File: src/rtl/mul_job_pkg.sv
// Shared definitions for the multiply job scheduler: register map,
// status bit positions, default queue depths, engine states and a
// popcount helper.
package mul_job_pkg;

    localparam logic [15:0] ADDR_A1   = 16'h0380;
    localparam logic [15:0] ADDR_JOB  = 16'h0388;
    localparam logic [15:0] ADDR_W    = 16'h0390;
    localparam logic [15:0] ADDR_L    = 16'h0398;
    localparam logic [15:0] ADDR_CTRL = 16'h03A0;

    localparam int ST_HEAD_VALID = 0;
    localparam int ST_READY      = 1;
    localparam int ST_JCNT_LSB   = 2;
    localparam int ST_RCNT_LSB   = 5;
    localparam int ST_DROP       = 8;
    localparam int ST_UFLOW      = 9;
    localparam int ST_CNT_LSB    = 16;

    localparam int JQ_DEPTH_DEF = 4;
    localparam int RQ_DEPTH_DEF = 4;

    typedef enum logic [1:0] {
        ST_IDLE  = 2'd0,
        ST_MULT  = 2'd1,
        ST_COUNT = 2'd2,
        ST_WRITE = 2'd3
    } eng_state_e;

    function automatic logic [5:0] popcount32(input logic [31:0] v);
        logic [5:0] n;
        n = 6'd0;
        for (int i = 0; i < 32; i++) begin
            n = n + {5'd0, v[i]};
        end
        return n;
    endfunction

endpackage

File: src/rtl/mul24_seq.sv
// 24x24 unsigned shift-add multiplier, one multiplier bit per clock.
// done is high during the clock that consumes the last (24th) bit, so the
// product register holds the final value from the following clock onward.
// popcount reflects the low 32 bits of the current product register.
module mul24_seq
    import mul_job_pkg::*;
(
    input  logic        clk,
    input  logic        n_reset,
    input  logic        start,
    input  logic        abort,
    input  logic [23:0] a_in,
    input  logic [23:0] b_in,
    output logic        busy,
    output logic        done,
    output logic [47:0] product,
    output logic [5:0]  popcount
);

    logic [47:0] mcand_q, mcand_d;
    logic [23:0] mplier_q, mplier_d;
    logic [47:0] prod_q, prod_d;
    logic [4:0]  idx_q, idx_d;
    logic        busy_q, busy_d;

    // Next-state: load on start, then one conditional add and shift per clock.
    always_comb begin
        mcand_d  = mcand_q;
        mplier_d = mplier_q;
        prod_d   = prod_q;
        idx_d    = idx_q;
        busy_d   = busy_q;
        if (abort) begin
            busy_d = 1'b0;
            idx_d  = 5'd0;
        end else if (start) begin
            mcand_d  = {24'h0, a_in};
            mplier_d = b_in;
            prod_d   = 48'h0;
            idx_d    = 5'd0;
            busy_d   = 1'b1;
        end else if (busy_q) begin
            if (mplier_q[0]) begin
                prod_d = prod_q + mcand_q;
            end else begin
                prod_d = prod_q;
            end
            mcand_d  = mcand_q << 1;
            mplier_d = mplier_q >> 1;
            if (idx_q == 5'd23) begin
                busy_d = 1'b0;
                idx_d  = 5'd0;
            end else begin
                idx_d = idx_q + 5'd1;
            end
        end else begin
            busy_d = 1'b0;
        end
    end

    // Multiplier state registers.
    always_ff @(posedge clk or negedge n_reset) begin
        if (!n_reset) begin
            mcand_q  <= 48'h0;
            mplier_q <= 24'h0;
            prod_q   <= 48'h0;
            idx_q    <= 5'd0;
            busy_q   <= 1'b0;
        end else begin
            mcand_q  <= mcand_d;
            mplier_q <= mplier_d;
            prod_q   <= prod_d;
            idx_q    <= idx_d;
            busy_q   <= busy_d;
        end
    end

    assign busy     = busy_q;
    assign done     = busy_q && (idx_q == 5'd23);
    assign product  = prod_q;
    assign popcount = popcount32(prod_q[31:0]);

endmodule

File: src/rtl/mul_job_sched.sv
// Multiply job scheduler: bus register decode, job and result queues and
// the IDLE/MULT/COUNT/WRITE engine around the mul24_seq datapath.
module mul_job_sched
    import mul_job_pkg::*;
#(
    parameter int JQ_DEPTH = JQ_DEPTH_DEF,
    parameter int RQ_DEPTH = RQ_DEPTH_DEF
) (
    input  logic        clk,
    input  logic        n_reset,
    input  logic [15:0] saddress,
    input  logic        swr,
    input  logic        srd,
    input  logic [31:0] sdata_in,
    output logic [31:0] sdata_out,
    output logic [31:0] gpio_out,
    output logic        irq
);

    localparam int JP_W = (JQ_DEPTH > 1) ? $clog2(JQ_DEPTH) : 1;
    localparam int JC_W = $clog2(JQ_DEPTH + 1);
    localparam int RP_W = (RQ_DEPTH > 1) ? $clog2(RQ_DEPTH) : 1;
    localparam int RC_W = $clog2(RQ_DEPTH + 1);

    // Job entry {A1, A2}; result entry {W[31:0], L[5:0], valid}.
    logic [47:0] jq_mem_q [JQ_DEPTH];
    logic [47:0] jq_mem_d [JQ_DEPTH];
    logic [JP_W-1:0] jq_head_q, jq_head_d, jq_tail_q, jq_tail_d;
    logic [JC_W-1:0] jq_cnt_q, jq_cnt_d;
    logic [38:0] rq_mem_q [RQ_DEPTH];
    logic [38:0] rq_mem_d [RQ_DEPTH];
    logic [RP_W-1:0] rq_head_q, rq_head_d, rq_tail_q, rq_tail_d;
    logic [RC_W-1:0] rq_cnt_q, rq_cnt_d;

    eng_state_e  state_q, state_d;
    logic [38:0] res_q, res_d;
    logic [23:0] a1_q, a1_d;
    logic [15:0] done_cnt_q, done_cnt_d;
    logic        drop_q, drop_d, uflow_q, uflow_d;
    logic [31:0] sdata_q, sdata_d, gpio_q, gpio_d;
    logic        irq_q, irq_d;

    logic        wr_job_s, wr_ctrl_s, flush_s, clr_s, rd_w_s;
    logic        jq_push_s, jq_pop_s, jq_full_s, jq_empty_s, drop_set_s;
    logic        rq_push_s, rq_pop_s, rq_full_s, rq_empty_s, uflow_set_s;
    logic        mul_start_s, mul_busy_s, mul_done_s;
    logic [47:0] mul_product_s;
    logic [5:0]  mul_popcnt_s;
    logic [47:0] jq_head_ent_s;
    logic [38:0] rq_head_ent_s;
    logic [31:0] status_s;
    logic        unused_ok_s;

    assign wr_job_s    = swr && (saddress == ADDR_JOB);
    assign wr_ctrl_s   = swr && (saddress == ADDR_CTRL);
    assign flush_s     = wr_ctrl_s && sdata_in[1];
    assign clr_s       = wr_ctrl_s && sdata_in[0];
    assign rd_w_s      = srd && (saddress == ADDR_W);
    assign jq_empty_s  = (jq_cnt_q == JC_W'(0));
    assign jq_full_s   = (jq_cnt_q == JC_W'(JQ_DEPTH));
    assign rq_empty_s  = (rq_cnt_q == RC_W'(0));
    assign rq_full_s   = (rq_cnt_q == RC_W'(RQ_DEPTH));
    assign jq_head_ent_s = jq_mem_q[jq_head_q];
    assign rq_head_ent_s = rq_mem_q[rq_head_q];
    // A full queue still accepts a push when it is popped in the same clock.
    assign jq_push_s   = wr_job_s && (!jq_full_s || jq_pop_s);
    assign drop_set_s  = wr_job_s && !jq_push_s;
    assign rq_pop_s    = rd_w_s && !rq_empty_s;
    assign uflow_set_s = rd_w_s && rq_empty_s;
    assign unused_ok_s = &{1'b0, sdata_in[31:24]};

    mul24_seq u_mul (
        .clk      (clk),
        .n_reset  (n_reset),
        .start    (mul_start_s),
        .abort    (flush_s),
        .a_in     (jq_head_ent_s[47:24]),
        .b_in     (jq_head_ent_s[23:0]),
        .busy     (mul_busy_s),
        .done     (mul_done_s),
        .product  (mul_product_s),
        .popcount (mul_popcnt_s)
    );

    // Engine sequencing; a flush abandons whatever job is in flight.
    always_comb begin
        state_d     = state_q;
        res_d       = res_q;
        jq_pop_s    = 1'b0;
        mul_start_s = 1'b0;
        rq_push_s   = 1'b0;
        if (flush_s) begin
            state_d = ST_IDLE;
        end else begin
            case (state_q)
                ST_IDLE: begin
                    if (!jq_empty_s) begin
                        jq_pop_s    = 1'b1;
                        mul_start_s = 1'b1;
                        state_d     = ST_MULT;
                    end else begin
                        state_d = ST_IDLE;
                    end
                end
                ST_MULT: begin
                    if (mul_done_s) begin
                        state_d = ST_COUNT;
                    end else begin
                        state_d = ST_MULT;
                    end
                end
                ST_COUNT: begin
                    res_d   = {mul_product_s[31:0], mul_popcnt_s,
                               (mul_product_s[47:32] == 16'h0)};
                    state_d = ST_WRITE;
                end
                ST_WRITE: begin
                    if (!rq_full_s || rq_pop_s) begin
                        rq_push_s = 1'b1;
                        state_d   = ST_IDLE;
                    end else begin
                        state_d = ST_WRITE;
                    end
                end
                default: state_d = ST_IDLE;
            endcase
        end
    end

    // Job queue pointers, count and storage.
    always_comb begin
        jq_mem_d  = jq_mem_q;
        jq_head_d = jq_head_q;
        jq_tail_d = jq_tail_q;
        jq_cnt_d  = jq_cnt_q;
        if (flush_s) begin
            jq_head_d = JP_W'(0);
            jq_tail_d = JP_W'(0);
            jq_cnt_d  = JC_W'(0);
        end else begin
            if (jq_push_s) begin
                jq_mem_d[jq_tail_q] = {a1_q, sdata_in[23:0]};
                jq_tail_d = (jq_tail_q == JP_W'(JQ_DEPTH - 1)) ? JP_W'(0) : jq_tail_q + JP_W'(1);
            end else begin
                jq_tail_d = jq_tail_q;
            end
            if (jq_pop_s) begin
                jq_head_d = (jq_head_q == JP_W'(JQ_DEPTH - 1)) ? JP_W'(0) : jq_head_q + JP_W'(1);
            end else begin
                jq_head_d = jq_head_q;
            end
            case ({jq_push_s, jq_pop_s})
                2'b10:   jq_cnt_d = jq_cnt_q + JC_W'(1);
                2'b01:   jq_cnt_d = jq_cnt_q - JC_W'(1);
                default: jq_cnt_d = jq_cnt_q;
            endcase
        end
    end

    // Result queue pointers, count and storage.
    always_comb begin
        rq_mem_d  = rq_mem_q;
        rq_head_d = rq_head_q;
        rq_tail_d = rq_tail_q;
        rq_cnt_d  = rq_cnt_q;
        if (flush_s) begin
            rq_head_d = RP_W'(0);
            rq_tail_d = RP_W'(0);
            rq_cnt_d  = RC_W'(0);
        end else begin
            if (rq_push_s) begin
                rq_mem_d[rq_tail_q] = res_q;
                rq_tail_d = (rq_tail_q == RP_W'(RQ_DEPTH - 1)) ? RP_W'(0) : rq_tail_q + RP_W'(1);
            end else begin
                rq_tail_d = rq_tail_q;
            end
            if (rq_pop_s) begin
                rq_head_d = (rq_head_q == RP_W'(RQ_DEPTH - 1)) ? RP_W'(0) : rq_head_q + RP_W'(1);
            end else begin
                rq_head_d = rq_head_q;
            end
            case ({rq_push_s, rq_pop_s})
                2'b10:   rq_cnt_d = rq_cnt_q + RC_W'(1);
                2'b01:   rq_cnt_d = rq_cnt_q - RC_W'(1);
                default: rq_cnt_d = rq_cnt_q;
            endcase
        end
    end

    // Status word assembled from current (pre-edge) state.
    always_comb begin
        status_s = 32'h0;
        status_s[ST_HEAD_VALID] = !rq_empty_s && rq_head_ent_s[0];
        status_s[ST_READY] = (state_q == ST_IDLE) && !mul_busy_s && jq_empty_s;
        status_s[ST_JCNT_LSB +: 3] = 3'(jq_cnt_q);
        status_s[ST_RCNT_LSB +: 3] = 3'(rq_cnt_q);
        status_s[ST_DROP]  = drop_q;
        status_s[ST_UFLOW] = uflow_q;
        status_s[ST_CNT_LSB +: 16] = done_cnt_q;
    end

    // Register-file next state; a set event wins over a same-clock clear.
    always_comb begin
        a1_d       = a1_q;
        done_cnt_d = done_cnt_q + {15'h0, rq_push_s};
        drop_d     = drop_set_s  || (drop_q  && !clr_s);
        uflow_d    = uflow_set_s || (uflow_q && !clr_s);
        sdata_d    = sdata_q;
        if (swr && (saddress == ADDR_A1)) begin
            a1_d = sdata_in[23:0];
        end else begin
            a1_d = a1_q;
        end
        if (srd) begin
            case (saddress)
                ADDR_W:    sdata_d = rq_pop_s ? rq_head_ent_s[38:7] : 32'h0;
                ADDR_L:    sdata_d = rq_empty_s ? 32'h0 : {26'h0, rq_head_ent_s[6:1]};
                ADDR_CTRL: sdata_d = status_s;
                default:   sdata_d = 32'h0;
            endcase
        end else begin
            sdata_d = sdata_q;
        end
        gpio_d = {16'h0, done_cnt_d};
        irq_d  = (rq_cnt_d != RC_W'(0));
    end

    // All scheduler state; reset empties the queues and clears the outputs.
    always_ff @(posedge clk or negedge n_reset) begin
        if (!n_reset) begin
            for (int i = 0; i < JQ_DEPTH; i++) jq_mem_q[i] <= 48'h0;
            for (int i = 0; i < RQ_DEPTH; i++) rq_mem_q[i] <= 39'h0;
            jq_head_q  <= JP_W'(0);
            jq_tail_q  <= JP_W'(0);
            jq_cnt_q   <= JC_W'(0);
            rq_head_q  <= RP_W'(0);
            rq_tail_q  <= RP_W'(0);
            rq_cnt_q   <= RC_W'(0);
            state_q    <= ST_IDLE;
            res_q      <= 39'h0;
            a1_q       <= 24'h0;
            done_cnt_q <= 16'h0;
            drop_q     <= 1'b0;
            uflow_q    <= 1'b0;
            sdata_q    <= 32'h0;
            gpio_q     <= 32'h0;
            irq_q      <= 1'b0;
        end else begin
            jq_mem_q   <= jq_mem_d;
            rq_mem_q   <= rq_mem_d;
            jq_head_q  <= jq_head_d;
            jq_tail_q  <= jq_tail_d;
            jq_cnt_q   <= jq_cnt_d;
            rq_head_q  <= rq_head_d;
            rq_tail_q  <= rq_tail_d;
            rq_cnt_q   <= rq_cnt_d;
            state_q    <= state_d;
            res_q      <= res_d;
            a1_q       <= a1_d;
            done_cnt_q <= done_cnt_d;
            drop_q     <= drop_d;
            uflow_q    <= uflow_d;
            sdata_q    <= sdata_d;
            gpio_q     <= gpio_d;
            irq_q      <= irq_d;
        end
    end

    assign sdata_out = sdata_q;
    assign gpio_out  = gpio_q;
    assign irq       = irq_q;

endmodule
File: config.mk
export PLATFORM = asap7
export DESIGN_NAME = mul_job_sched
export DESIGN_NICKNAME = d
export VERILOG_FILES = /design/src/rtl/mul_job_pkg.sv /design/src/rtl/mul24_seq.sv /design/src/rtl/mul_job_sched.sv
export SDC_FILE = /design/constraint.sdc
export NUM_CORES = 1
export LEC_CHECK = 0
export BUFFER_PORTS_ARGS = -buffer_cell BUFx2_ASAP7_75t_R
export CELL_PAD_IN_SITES_DETAIL_PLACEMENT = 0
export CELL_PAD_IN_SITES_GLOBAL_PLACEMENT = 1
export CORE_ASPECT_RATIO = 2
export CORE_MARGIN = 1
export CORE_UTILIZATION = 56
export CORNER = TC
export DETAILED_ROUTE_END_ITERATION = 8
export GPL_ROUTABILITY_DRIVEN = 0
export PLACE_DENSITY = 0.95
export SLEW_MARGIN = 20
export SYNTH_ARGS = -nofsm -noshare
export SYNTH_HDL_FRONTEND = slang
export SYNTH_SLANG_ARGS = --single-unit
File: constraint.sdc
# times in ps, capacitances in fF
create_clock -name clk -period 1726 [get_ports clk]
set_input_delay 258.9 -clock clk [delete_from_list [all_inputs] [get_ports clk]]
set_output_delay 258.9 -clock clk [all_outputs]
set_load 1 [all_outputs]
==> results.yml, run 1 <==
status:
  status: "complete, no violations"
clocking:
  cts_resized: 0
  cts_tree: "built"
  insertion_delay_ps: 107
  postCtsSetupRepairBufs: 0
  cts.htree.levels: 1
  clock_sinks: 604
  numCtsBuffers: 29
  clk_pin_slew_ps: 20
  postCtsHoldBufs: 0
  cts-root-buf: "BUFx8"
  clockBufferDepth: 3
power:
  p_sw_mw: 0.806
  p_sw_share_pct: 43.8
  ir_drop_uv: 4730
  p_clk_share_pct: 14.6
  p_leak_nw: 420
  sequentialPowerShare_pct: 30.5
  power_density_nw_per_um2: 3380
  power_frac_comb_pct: 55.0
  internal_power_mw: 1.03
logic_synthesis:
  ys_ff_latch: 604
  ys_seq_area_share_pct: 44.9
  synthDistinctLibCells: 42
  synthesis.area_sq_um: 509
  yosysWarnings: 1
  synth_cells: 3546
  synthFlopType: "DFFASRHQNx1"
  async_flop_share_pct: 100
  syn_avg_cell_area_sq_um: 0.144
layout:
  nets: 4058
  antennaDiodeCount: 0
  drive_gt1_share_pct: 28.9
  area_growth_pct: 6.94
sta:
  timing.slew.headroom_pct: 7.09
  setup_tns_ps: 0
  clock_skew_ps: 13.5
  worstMarginPinSlew_ps: 297
  fmaxAchievable_mhz: 1180
  grt_setup_unrepaired: "false"
  final_max_slew_viol_count: 0
  period_needed_ps: 850
  post-route-period-util_pct: 49.2
  whs_ps: 56.7
  hold_viol: 0
  setup_viol: 0
floorplan:
  core.rowCount: 157
  die_w_microns: 23.3
  io_pins: 117
  start_util_pct: 56.5
  coreArea_sq_um: 902
  dieArea_sq_um: 1040
  dieHeight_microns: 44.7
worst_setup_path:
  crit_type: "register to register"
  worst-r2r-cell-count: 19
  crit_required_ps: 1810
  critPathLaunchType: "register"
  cp_slowest_stage_delay_ps: 89
  path_max_fanout: 6
  timing.rr.start: "u_mul.product[18]"
  crit_slowest_cell: "DFFASRHQNx1"
  rr_endpoint: "res_q[4]"
  regToRegSetupSlack_ps: 876
  crit_path_end_kind: "register"
  crit_chain: "INVx1, FAx1, FAx1, INVx1, FAx1, INVx1, FAx1, INVx1, FAx1, INVx1, FAx1, INVx1, FAx1, FAx1, INVx1, FAx1, XNOR2x2, XNOR2x2, AO21x1"
  cp_common_cell: "FAx1"
  cp.arrival_ps: 934
run:
  drv_cap: 0
hold_path:
  min-delay-path-class: "register to register"
  hold_path_end: "sdata_out[28]"
  holdPathStages: 1
  worstHoldStart: "sdata_out[28]"
grt:
  grt_pass1_vias: 30265
  grt_usage_pct: 12.0
  overflow: 0
  grt_pass1_wl_microns: 16100
  grt_max_degree: 175
route:
  dr_total_vias: 32573
  routed_wl_microns: 10400
  m2_length_microns: 3080
  first_pass_iters: 4
  ant_nets: 0
  m3_length_microns: 6360
  drt-vias-per-instance: 7.55
  drtIter0Drc: 776
  drc: 0
  wl_m4_microns: 761
  wire_per_inst_microns: 2.42
placement:
  dp_hpwl_microns: 7320
  portBuffers: 92
## power by group through the flow
| stage | sequential, mW | combinational [mW] | clock [mW] |
|---|---|---|---|
| final | 0.560 | 1.01 | 0.268 |
| after global routing | 0.566 | 1.05 | 0.280 |
| after CTS | 0.560 | 1.00 | 0.270 |
| after detailed placement | 0.570 | 1.00 | 0 |
| after global placement | 0.568 | 0.990 | 0 |
| after floorplan | 0.486 | 1.01 | 0 |
## synthesized netlist by cell type (all sizes together), types with 70 or more instances
cell	number	share of area, %
AND2	241	4.1
AO21	183	3.1
AOI21	203	4.6
BUF	350	5.0
DFFASRHQN	604	45
INV	314	2.7
NAND2	430	7.4
OA21	322	6.5
OA211	160	3.7
OAI21	102	2.3
OAI22	70	2.0
OR2	78	1.3
## layer usage
metal  vias up  global-route usage [%]  share of wire [%]
M1       11933                       -                  -
M2       18885                    23.4                 29
M3        1628                    30.6                 61
M4         127                    1.08                7.3
M5           0                    2.03                2.2
M6           0                       0                  0
M7           -                       0                  0
## cells in the final DEF, fill, tap and decap left out, types with 6 or more instances in the layout
master and count:
OR2x2 78, AOI211x1 6, DFFASRHQNx1 604, INVx1 314
XNOR2x2 58, AO21x1 183, OA211x2 160, AND3x1 60
INVx3 8, AOI22x1 7, AO32x1 12, BUFx16f 28
AO221x1 13, XOR2x2 46, BUFx2 91, TIELOx1 16
OR5x1 9, MAJx2 41, TIEHIx1 604, OA21x2 322
NAND3x1 6, BUFx3 31, NAND2x1 430, AND2x2 241
OAI21x1 102, OR4x1 22, FAx1 26, OA31x2 6
OAI22x1 70, OR3x1 60, AOI21x1 203, AO22x1 9
AND4x1 21, NOR2x1 56
## through the flow
step                setup slack [ps]  std cells  utilization [%]  power, mW  area, sq um
global route                     848       4316             60.4       1.90          545
floorplan                        981       4164                -       1.49          536
CTS                              884       4311             60.2       1.83          543
finish                           876       4316             60.4       1.84          545
detailed placement               829       4258             58.8       1.57          531
global placement                 835       4258             58.8       1.56          531
## flip-flops by register name, summed over array words and instances (netlist names), 5 cells and up
signal,cells
gpio_out,16
sdata_out,32
res_q,39
u_mul.idx_q,5
u_mul.product,48
rq_mem_q,156
a1_q,24
u_mul.mplier_q,24
u_mul.mcand_q,48
jq_mem_q,192
## cells by family (layout without fill, tap and decap cells)
family	Yosys count	in the layout	share of synthesized area, %
DFF	604	604	44.9
xor gates and xnor gates	106	106	3.34
adders and majority gates	67	67	2.10
other	2	620	0.0172
AOI/OAI and AO/OA	1110	1110	24.5
and+or+nand+nor	993	993	17.4
buffers and inverters	664	502	7.71
## critical path: cells and delay by family, from the launching register on
kind            cells  cell delay (ps)
xor+xnor            2               71
flops               1               89
buf+inv             7              186
compound gates      1               18
fa+ha+maj           9              462
## worst max-delay path by stage
stage	start	to	slack, ps
floorplan	u_mul.product[18]	res_q[4]	981
global placement	saddress[12]	u_mul.product[25]	835
detailed placement	saddress[12]	u_mul.product[25]	829
CTS	u_mul.product[18]	res_q[4]	884
global route	u_mul.product[18]	res_q[4]	848
finish	u_mul.product[18]	res_q[4]	876
## layout make-up
type / count / area, sq um
flip-flops and latches: 604 / 229
well taps: 314 / 9.16
fillers: 4557 / 357
clock buffers: 30 / 9.07
repair buffers: 135 / 12.6
clock inverters: 23 / 3.02
multi-input cells: 2276 / 241
inverters: 314 / 13.7
tie cells: 620 / 27.1
No activity file was read; power rests on OpenSTA's default activity.
==> run 2: changes to the inputs <==
ABC_AREA = 1   (was unset)
CORE_UTILIZATION = 51   (was 56)
PLACE_DENSITY = 0.89   (was 0.95)
clock period = 790 ps   (was 1726 ps; I/O delays follow)
==> run 2 against run 1 <==
The run now ends with slew limit unresolved. Critical endpoint is now res_q[3]. Critical path depth fell by 1. Non-clock buffer count rose by 28. Via count fell by 5.6%. Cell count fell by 0.86%. Sequential cell count did not move. Largest power group unchanged. Clock skew fell by 0.64 ps. Global-route usage fell by 1.1 points. Synthesized area fell by 6.3%. Combinational power rose by 120%. Power rose by 120%.
==> results.yml, run 2 <==
route:
  first_pass_iters: 4
  drt-vias-per-instance: 7.18
  topRoutingLayerUsed: "M5"
  m2_length_microns: 3040
  dr_total_vias: 30744
  ant_nets: 0
  drtIter0Drc: 755
  wl_m4_microns: 750
  m3_length_microns: 5810
  drc: 0
  wire_per_inst_microns: 2.28
  routed_wl_microns: 9750
power:
  internal_power_mw: 2.41
  p_clk_share_pct: 17.7
  ir_drop_uv: 10600
  power_frac_comb_pct: 53.4
  sequentialPowerShare_pct: 29.0
  p_sw_share_pct: 41.4
  p_leak_nw: 394
  power_density_nw_per_um2: 7810
  power_mw: 4.11
  p_sw_mw: 1.70
status:
  violations: "slew limit"
  status: "finished, violations left"
worst_setup_path:
  path_delay_family: "adder cells"
  path_max_fanout: 4
  timing.critical_path.buf_inv: 7
  crit_slowest_cell: "DFFASRHQNx1"
  cp_common_cell: "FAx1"
  crit_path_end_kind: "register"
  cp_slowest_stage_delay_ps: 79
  crit_type: "register to register"
  crit_required_ps: 855
  cp.arrival_ps: 818
  crit_chain: "FAx1, INVx1, FAx1, INVx1, FAx1, INVx1, FAx1, INVx1, FAx1, INVx1, FAx1, INVx1, FAx1, FAx1, INVx1, FAx1, NOR2x1, AO21x1"
  critPathLaunchType: "register"
placement:
  dp_hpwl_microns: 6950
  portBuffers: 92
  dp_slack_ps: 39.9
clocking:
  postCtsSetupRepairBufs: 0
  cts_tree: "built"
  cts_resized: 0
  clockBufferDepth: 3
  clock_sinks: 604
  cts-root-buf: "BUFx16f"
  clk_pin_slew_ps: 18
  insertion_delay_ps: 94
  cts.htree.levels: 1
  postCtsHoldBufs: 0
  numCtsBuffers: 29
sta:
  setup_viol: 0
  period_needed_ps: 753
  fmaxAchievable_mhz: 1330
  fin_ws_ps: 36.5
  hold_viol: 0
  grt_setup_unrepaired: "false"
  worstMarginPinSlew_ps: 327
  clock_skew_ps: 12.8
  timing.slew.headroom_pct: -2.24
  setup_tns_ps: 0
  whs_ps: 32.5
  final_max_slew_viol_count: 14
  post-route-period-util_pct: 95.4
logic_synthesis:
  synth_commonest_cells: "DFFASRHQNx1, AO21x1, INVx1"
  synth_cells: 3335
  ys_ff_latch: 604
  syn_avg_cell_area_sq_um: 0.143
  synth_area_leader_cell: "DFFASRHQNx1"
  synthFlopType: "DFFASRHQNx1"
  synth_xor_xnor_area_share_pct: 2.79
  yosysMostFrequentCell: "DFFASRHQNx1"
  synth_comb_area_leader: "compound AO/OA/AOI/OAI gates"
  synthDistinctLibCells: 46
  yosysWarnings: 1
  ys_seq_area_share_pct: 48.0
  synth_top_cell_area_share_pct: 48.0
  async_flop_share_pct: 100
  synth_area_leaders: "DFFASRHQNx1, AO21x1, NOR2x1"
  synth-adder-area-share_pct: 1.17
  synthesis.area_sq_um: 477
  synth_compound_area_share_pct: 24.3
  yosys.area_share.simple_pct: 16.1
layout:
  nets: 4017
  reg_top3: "jq_mem_q x192, rq_mem_q x156"
  largest_reg_flops: 192
  fill_cells: 4802
  drive_gt1_share_pct: 16.7
  antennaDiodeCount: 0
  final_util_pct: 56.7
  final_cell_mix: "DFFASRHQNx1, TIEHIx1, AO21x1"
  area_growth_pct: 10.2
  regMostFlops: "jq_mem_q"
floorplan:
  coreArea_sq_um: 927
  core.rowCount: 159
  start_util_pct: 51.5
  die_w_microns: 23.6
  dieHeight_microns: 45.3
  dieArea_sq_um: 1070
  io_pins: 117
grt:
  grt_usage_pct: 10.8
  grt_max_degree: 128
  grt_pass1_vias: 28404
  overflow: 0
  grt_pass1_wl_microns: 15100
hold_path:
  min-delay-path-class: "input port to asynchronous set/reset pin"
run:
  drv_cap: 0
[run 2: cell types whose count changed after synthesis, moves of 47 or more]
| cell | change |
|---|---|
| AO221x1 | +47 |
| AO21x1 | +412 |
| OAI22x1 | -55 |
| OR2x2 | -69 |
| AOI21x1 | -125 |
| BUFx2 | -194 |
| AND2x2 | -152 |
| OA21x2 | -123 |
| NOR2x1 | +333 |
| OA211x2 | -155 |
| NAND2x1 | -148 |
| AO32x1 | +74 |
| OR3x1 | -47 |
| INVx1 | +88 |
[run 2: final timing paths]
path                                   start       endpoint  slack [ps]  depth (start not counted)
max in group asynchronous            n_reset   rq_mem_q[66]         507                          2
setup reg to reg           u_mul.product[26]       res_q[3]          37                         18
hold reg to reg                sdata_out[12]  sdata_out[12]          56                          1
setup / recovery           u_mul.product[26]       res_q[3]          37                         18
hold / removal                       n_reset  sdata_out[11]          32                          1
min in group clk                 sdata_in[5]    jq_mem_q[5]          51                          2
[run 2: worst register-to-register path, stage delays in order (launching register included)]
cell	delay [ps]
DFFASRHQNx1	79
FAx1	71
INVx1	24
FAx1	61
INVx1	20
FAx1	46
INVx1	23
FAx1	61
INVx1	22
FAx1	53
INVx1	19
FAx1	54
INVx1	20
FAx1	26
FAx1	37
INVx1	21
FAx1	59
NOR2x1	17
AO21x1	18
[run 2: final cells by class]
type / count / area [sq um] / area share, %
tie cells: 620 / 27.1 / 5.15
repair buffers: 163 / 15.5 / 2.95
multi-input cells: 2116 / 212 / 40.2
inverters: 405 / 17.9 / 3.39
clock buffers: 43 / 14.7 / 2.79
flip-flops and latches: 604 / 229 / 43.5
well taps: 318 / 9.27 / 1.76
clock inverters: 10 / 0.919 / 0.175
[run 2: cell families after synthesis]
logic type	after synthesis
and+or+nand+nor	853
adders and majority gates	28
other	2
AOI/OAI and AO/OA	1152
buffers and inverters	613
DFF	604
xor gates and xnor gates	83
[run 2: power by group through the flow]
| stage | combinational, mW | sequential [mW] | clock, mW |
|---|---|---|---|
| floorplan | 1.96 | 1.18 | 0 |
| global placement | 2.16 | 1.21 | 0 |
| detailed placement | 2.17 | 1.21 | 0 |
| CTS | 2.17 | 1.19 | 0.730 |
| global route | 2.27 | 1.20 | 0.754 |
| finish | 2.19 | 1.19 | 0.726 |
[run 2: per-layer routing]
metal  vias to the layer above  GRT usage, %
M7                           -             0
M6                           0             0
M5                           0          1.45
M4                         108          1.23
M3                        1562          27.3
M2                       17557          21.7
M1                       11517             -
[run 2: per-stage QoR]
step,instance area [sq um],cells
4_1_cts,524,4274
2_1_floorplan,505,3953
5_1_grt,526,4279
6_report,526,4279
3_5_place_dp,509,4221
3_3_place_gp,509,4221
==> run 3: changes to the inputs <==
CORE_MARGIN = 1.5   (was 1)
==> run 3 against run 2 <==
The flow now finishes without violations. Worst setup slack improved by 5.3 ps. Die area increased by 6.5%. Combinational power about the same. Worst hold slack got worse by 2.6 ps. Largest power group unchanged. Critical path type unchanged. Highest routed layer unchanged. Critical path depth unchanged. Sequential cell count unchanged. Sequential share of layout area increased by 0.20 points. Routed wire length increased by 2.1%. Count of clock-buffer cells in the layout decreased by 8. Cell count decreased by 0.35%. Power decreased by 0.89%. Global-route usage decreased by 0.54 points.
==> results.yml, run 3 (synthesized netlist as in run 2, its figures left out) <==
clocking:
  insertion_delay_ps: 91
  clock_sinks: 604
  cts.htree.levels: 1
  clockBufferDepth: 3
  cts_tree: "built"
  cts-root-buf: "BUFx16f"
  numCtsBuffers: 28
  postCtsHoldBufs: 0
  clk_pin_slew_ps: 18
floorplan:
  die_w_microns: 24.6
  dieHeight_microns: 46.3
  dieArea_sq_um: 1140
  start_util_pct: 51.5
  io_pins: 117
  core.rowCount: 159
  coreArea_sq_um: 927
layout:
  reg_top3: "jq_mem_q x192, rq_mem_q x156"
  nets: 4002
  final_cell_mix: "DFFASRHQNx1, TIEHIx1, AO21x1"
  multiInputGateArea_sq_um: 212
  final-seq-area_sq_um: 229
  final_cell_count_no_fill: 4264
  fill_cells: 4772
  area_growth_pct: 9.69
  final_util_pct: 56.5
  antennaDiodeCount: 0
  regMostFlops: "jq_mem_q"
  largest_reg_flops: 192
  drive_gt1_share_pct: 16.4
run:
  drv_cap: 0
route:
  m2_length_microns: 3200
  m3_length_microns: 5840
  drc: 0
  wire_per_inst_microns: 2.33
  drtIter0Drc: 711
  ant_nets: 0
  wl_m4_microns: 715
  drt-vias-per-instance: 7.24
  routed_wl_microns: 9960
  dr_total_vias: 30889
  first_pass_iters: 5
worst_setup_path:
  cp_slowest_stage_delay_ps: 80
  path_max_fanout: 4
  timing.critical_path.buf_inv: 7
  crit_slowest_cell: "DFFASRHQNx1"
  cp_common_cell: "FAx1"
  path_delay_family: "adder cells"
  crit_required_ps: 857
  cp.arrival_ps: 815
  crit_path_end_kind: "register"
  critPathLaunchType: "register"
  crit_type: "register to register"
  crit_chain: "FAx1, INVx1, FAx1, INVx1, FAx1, INVx1, FAx1, INVx1, FAx1, INVx1, FAx1, INVx1, FAx1, FAx1, INVx1, FAx1, NOR2x1, AO21x1"
placement:
  portBuffers: 92
  dp_hpwl_microns: 7010
  dp.cells: 4209
grt:
  overflow: 0
  grt_usage_pct: 10.3
  grt_use_m3_pct: 25.6
  grt_pass1_vias: 28740
  grt_util_m4_pct: 1.13
  grt_busiest_layer: "M3"
  grt_max_degree: 110
  grtUsagem2_pct: 21.0
  grt_pass1_wl_microns: 15400
power:
  power_density_nw_per_um2: 7780
  p_leak_nw: 390
  ir_drop_uv: 8940
sta:
  fmaxAchievable_mhz: 1340
  period_needed_ps: 748
  worstMarginPinSlew_ps: 248
  post-route-period-util_pct: 94.7
  final_max_slew_viol_count: 0
  grt_setup_unrepaired: "true"
  hold_viol: 0
  timing.slew.headroom_pct: 22.4
  clock_skew_ps: 10.8
  setup_viol: 0
status:
  status: "complete, no violations"
hold_path:
  min-delay-path-class: "input port to asynchronous set/reset pin"
-- run 3: power by group --
part	switching, mW	total, mW	internal [mW]
Combinational	1.23	2.18	0.946
Sequential	0.160	1.19	1.03
Clock	0.317	0.708	0.390
Total	1.71	4.07	2.37
-- run 3: per-stage QoR --
step           TNS (ps)  total power, mW  instance area [sq um]  hold WS (ps)  setup slack [ps]
2_1_floorplan         0             3.14                    505          54.8              77.3
3_3_place_gp          0             3.37                    508          56.4              42.9
3_5_place_dp          0             3.38                    508          56.9              41.0
4_1_cts               0             4.08                    523          33.8              25.4
5_1_grt           -1.47             4.21                    524          24.1             -1.47
6_report              0             4.07                    524          29.9              41.8
-- run 3: worst paths after layout --
path                       slack [ps]       endpoint  cells past startpoint              start
max                                42       res_q[3]                     18  u_mul.product[24]
min                                30   jq_mem_q[65]                      1            n_reset
max reg2reg                        42       res_q[3]                     18  u_mul.product[24]
min reg2reg                        56  sdata_out[14]                      1      sdata_out[14]
max in group asynchronous         565    gpio_out[7]                      3            n_reset
min in group clk                   54   jq_mem_q[12]                      2       sdata_in[12]
-- run 3: final cells by class --
class                           count  share of cell area, %
Timing Repair Buffer              149                   2.60
Inverter                          405                   3.42
Clock buffer                       35                   2.54
Tie cell                          620                   5.18
Sequential cell                   604                   43.7
Clock inverter                     17                  0.351
Tap cell                          318                   1.77
Multi-Input combinational cell   2116                   40.4
-- run 3: timing repair --
item	4_1_cts	5_1_grt
resized for setup	0	2
setup buffers	0	2
endpoints found under the setup margin	0	3
-- run 3: metal layers --
layer / up-vias / part of all wire (%)
M3: 1556 / 59
M4: 112 / 7.2
M7: - / 0
M6: 0 / 0
M2: 17733 / 32
M5: 0 / 2.0
M1: 11488 / -
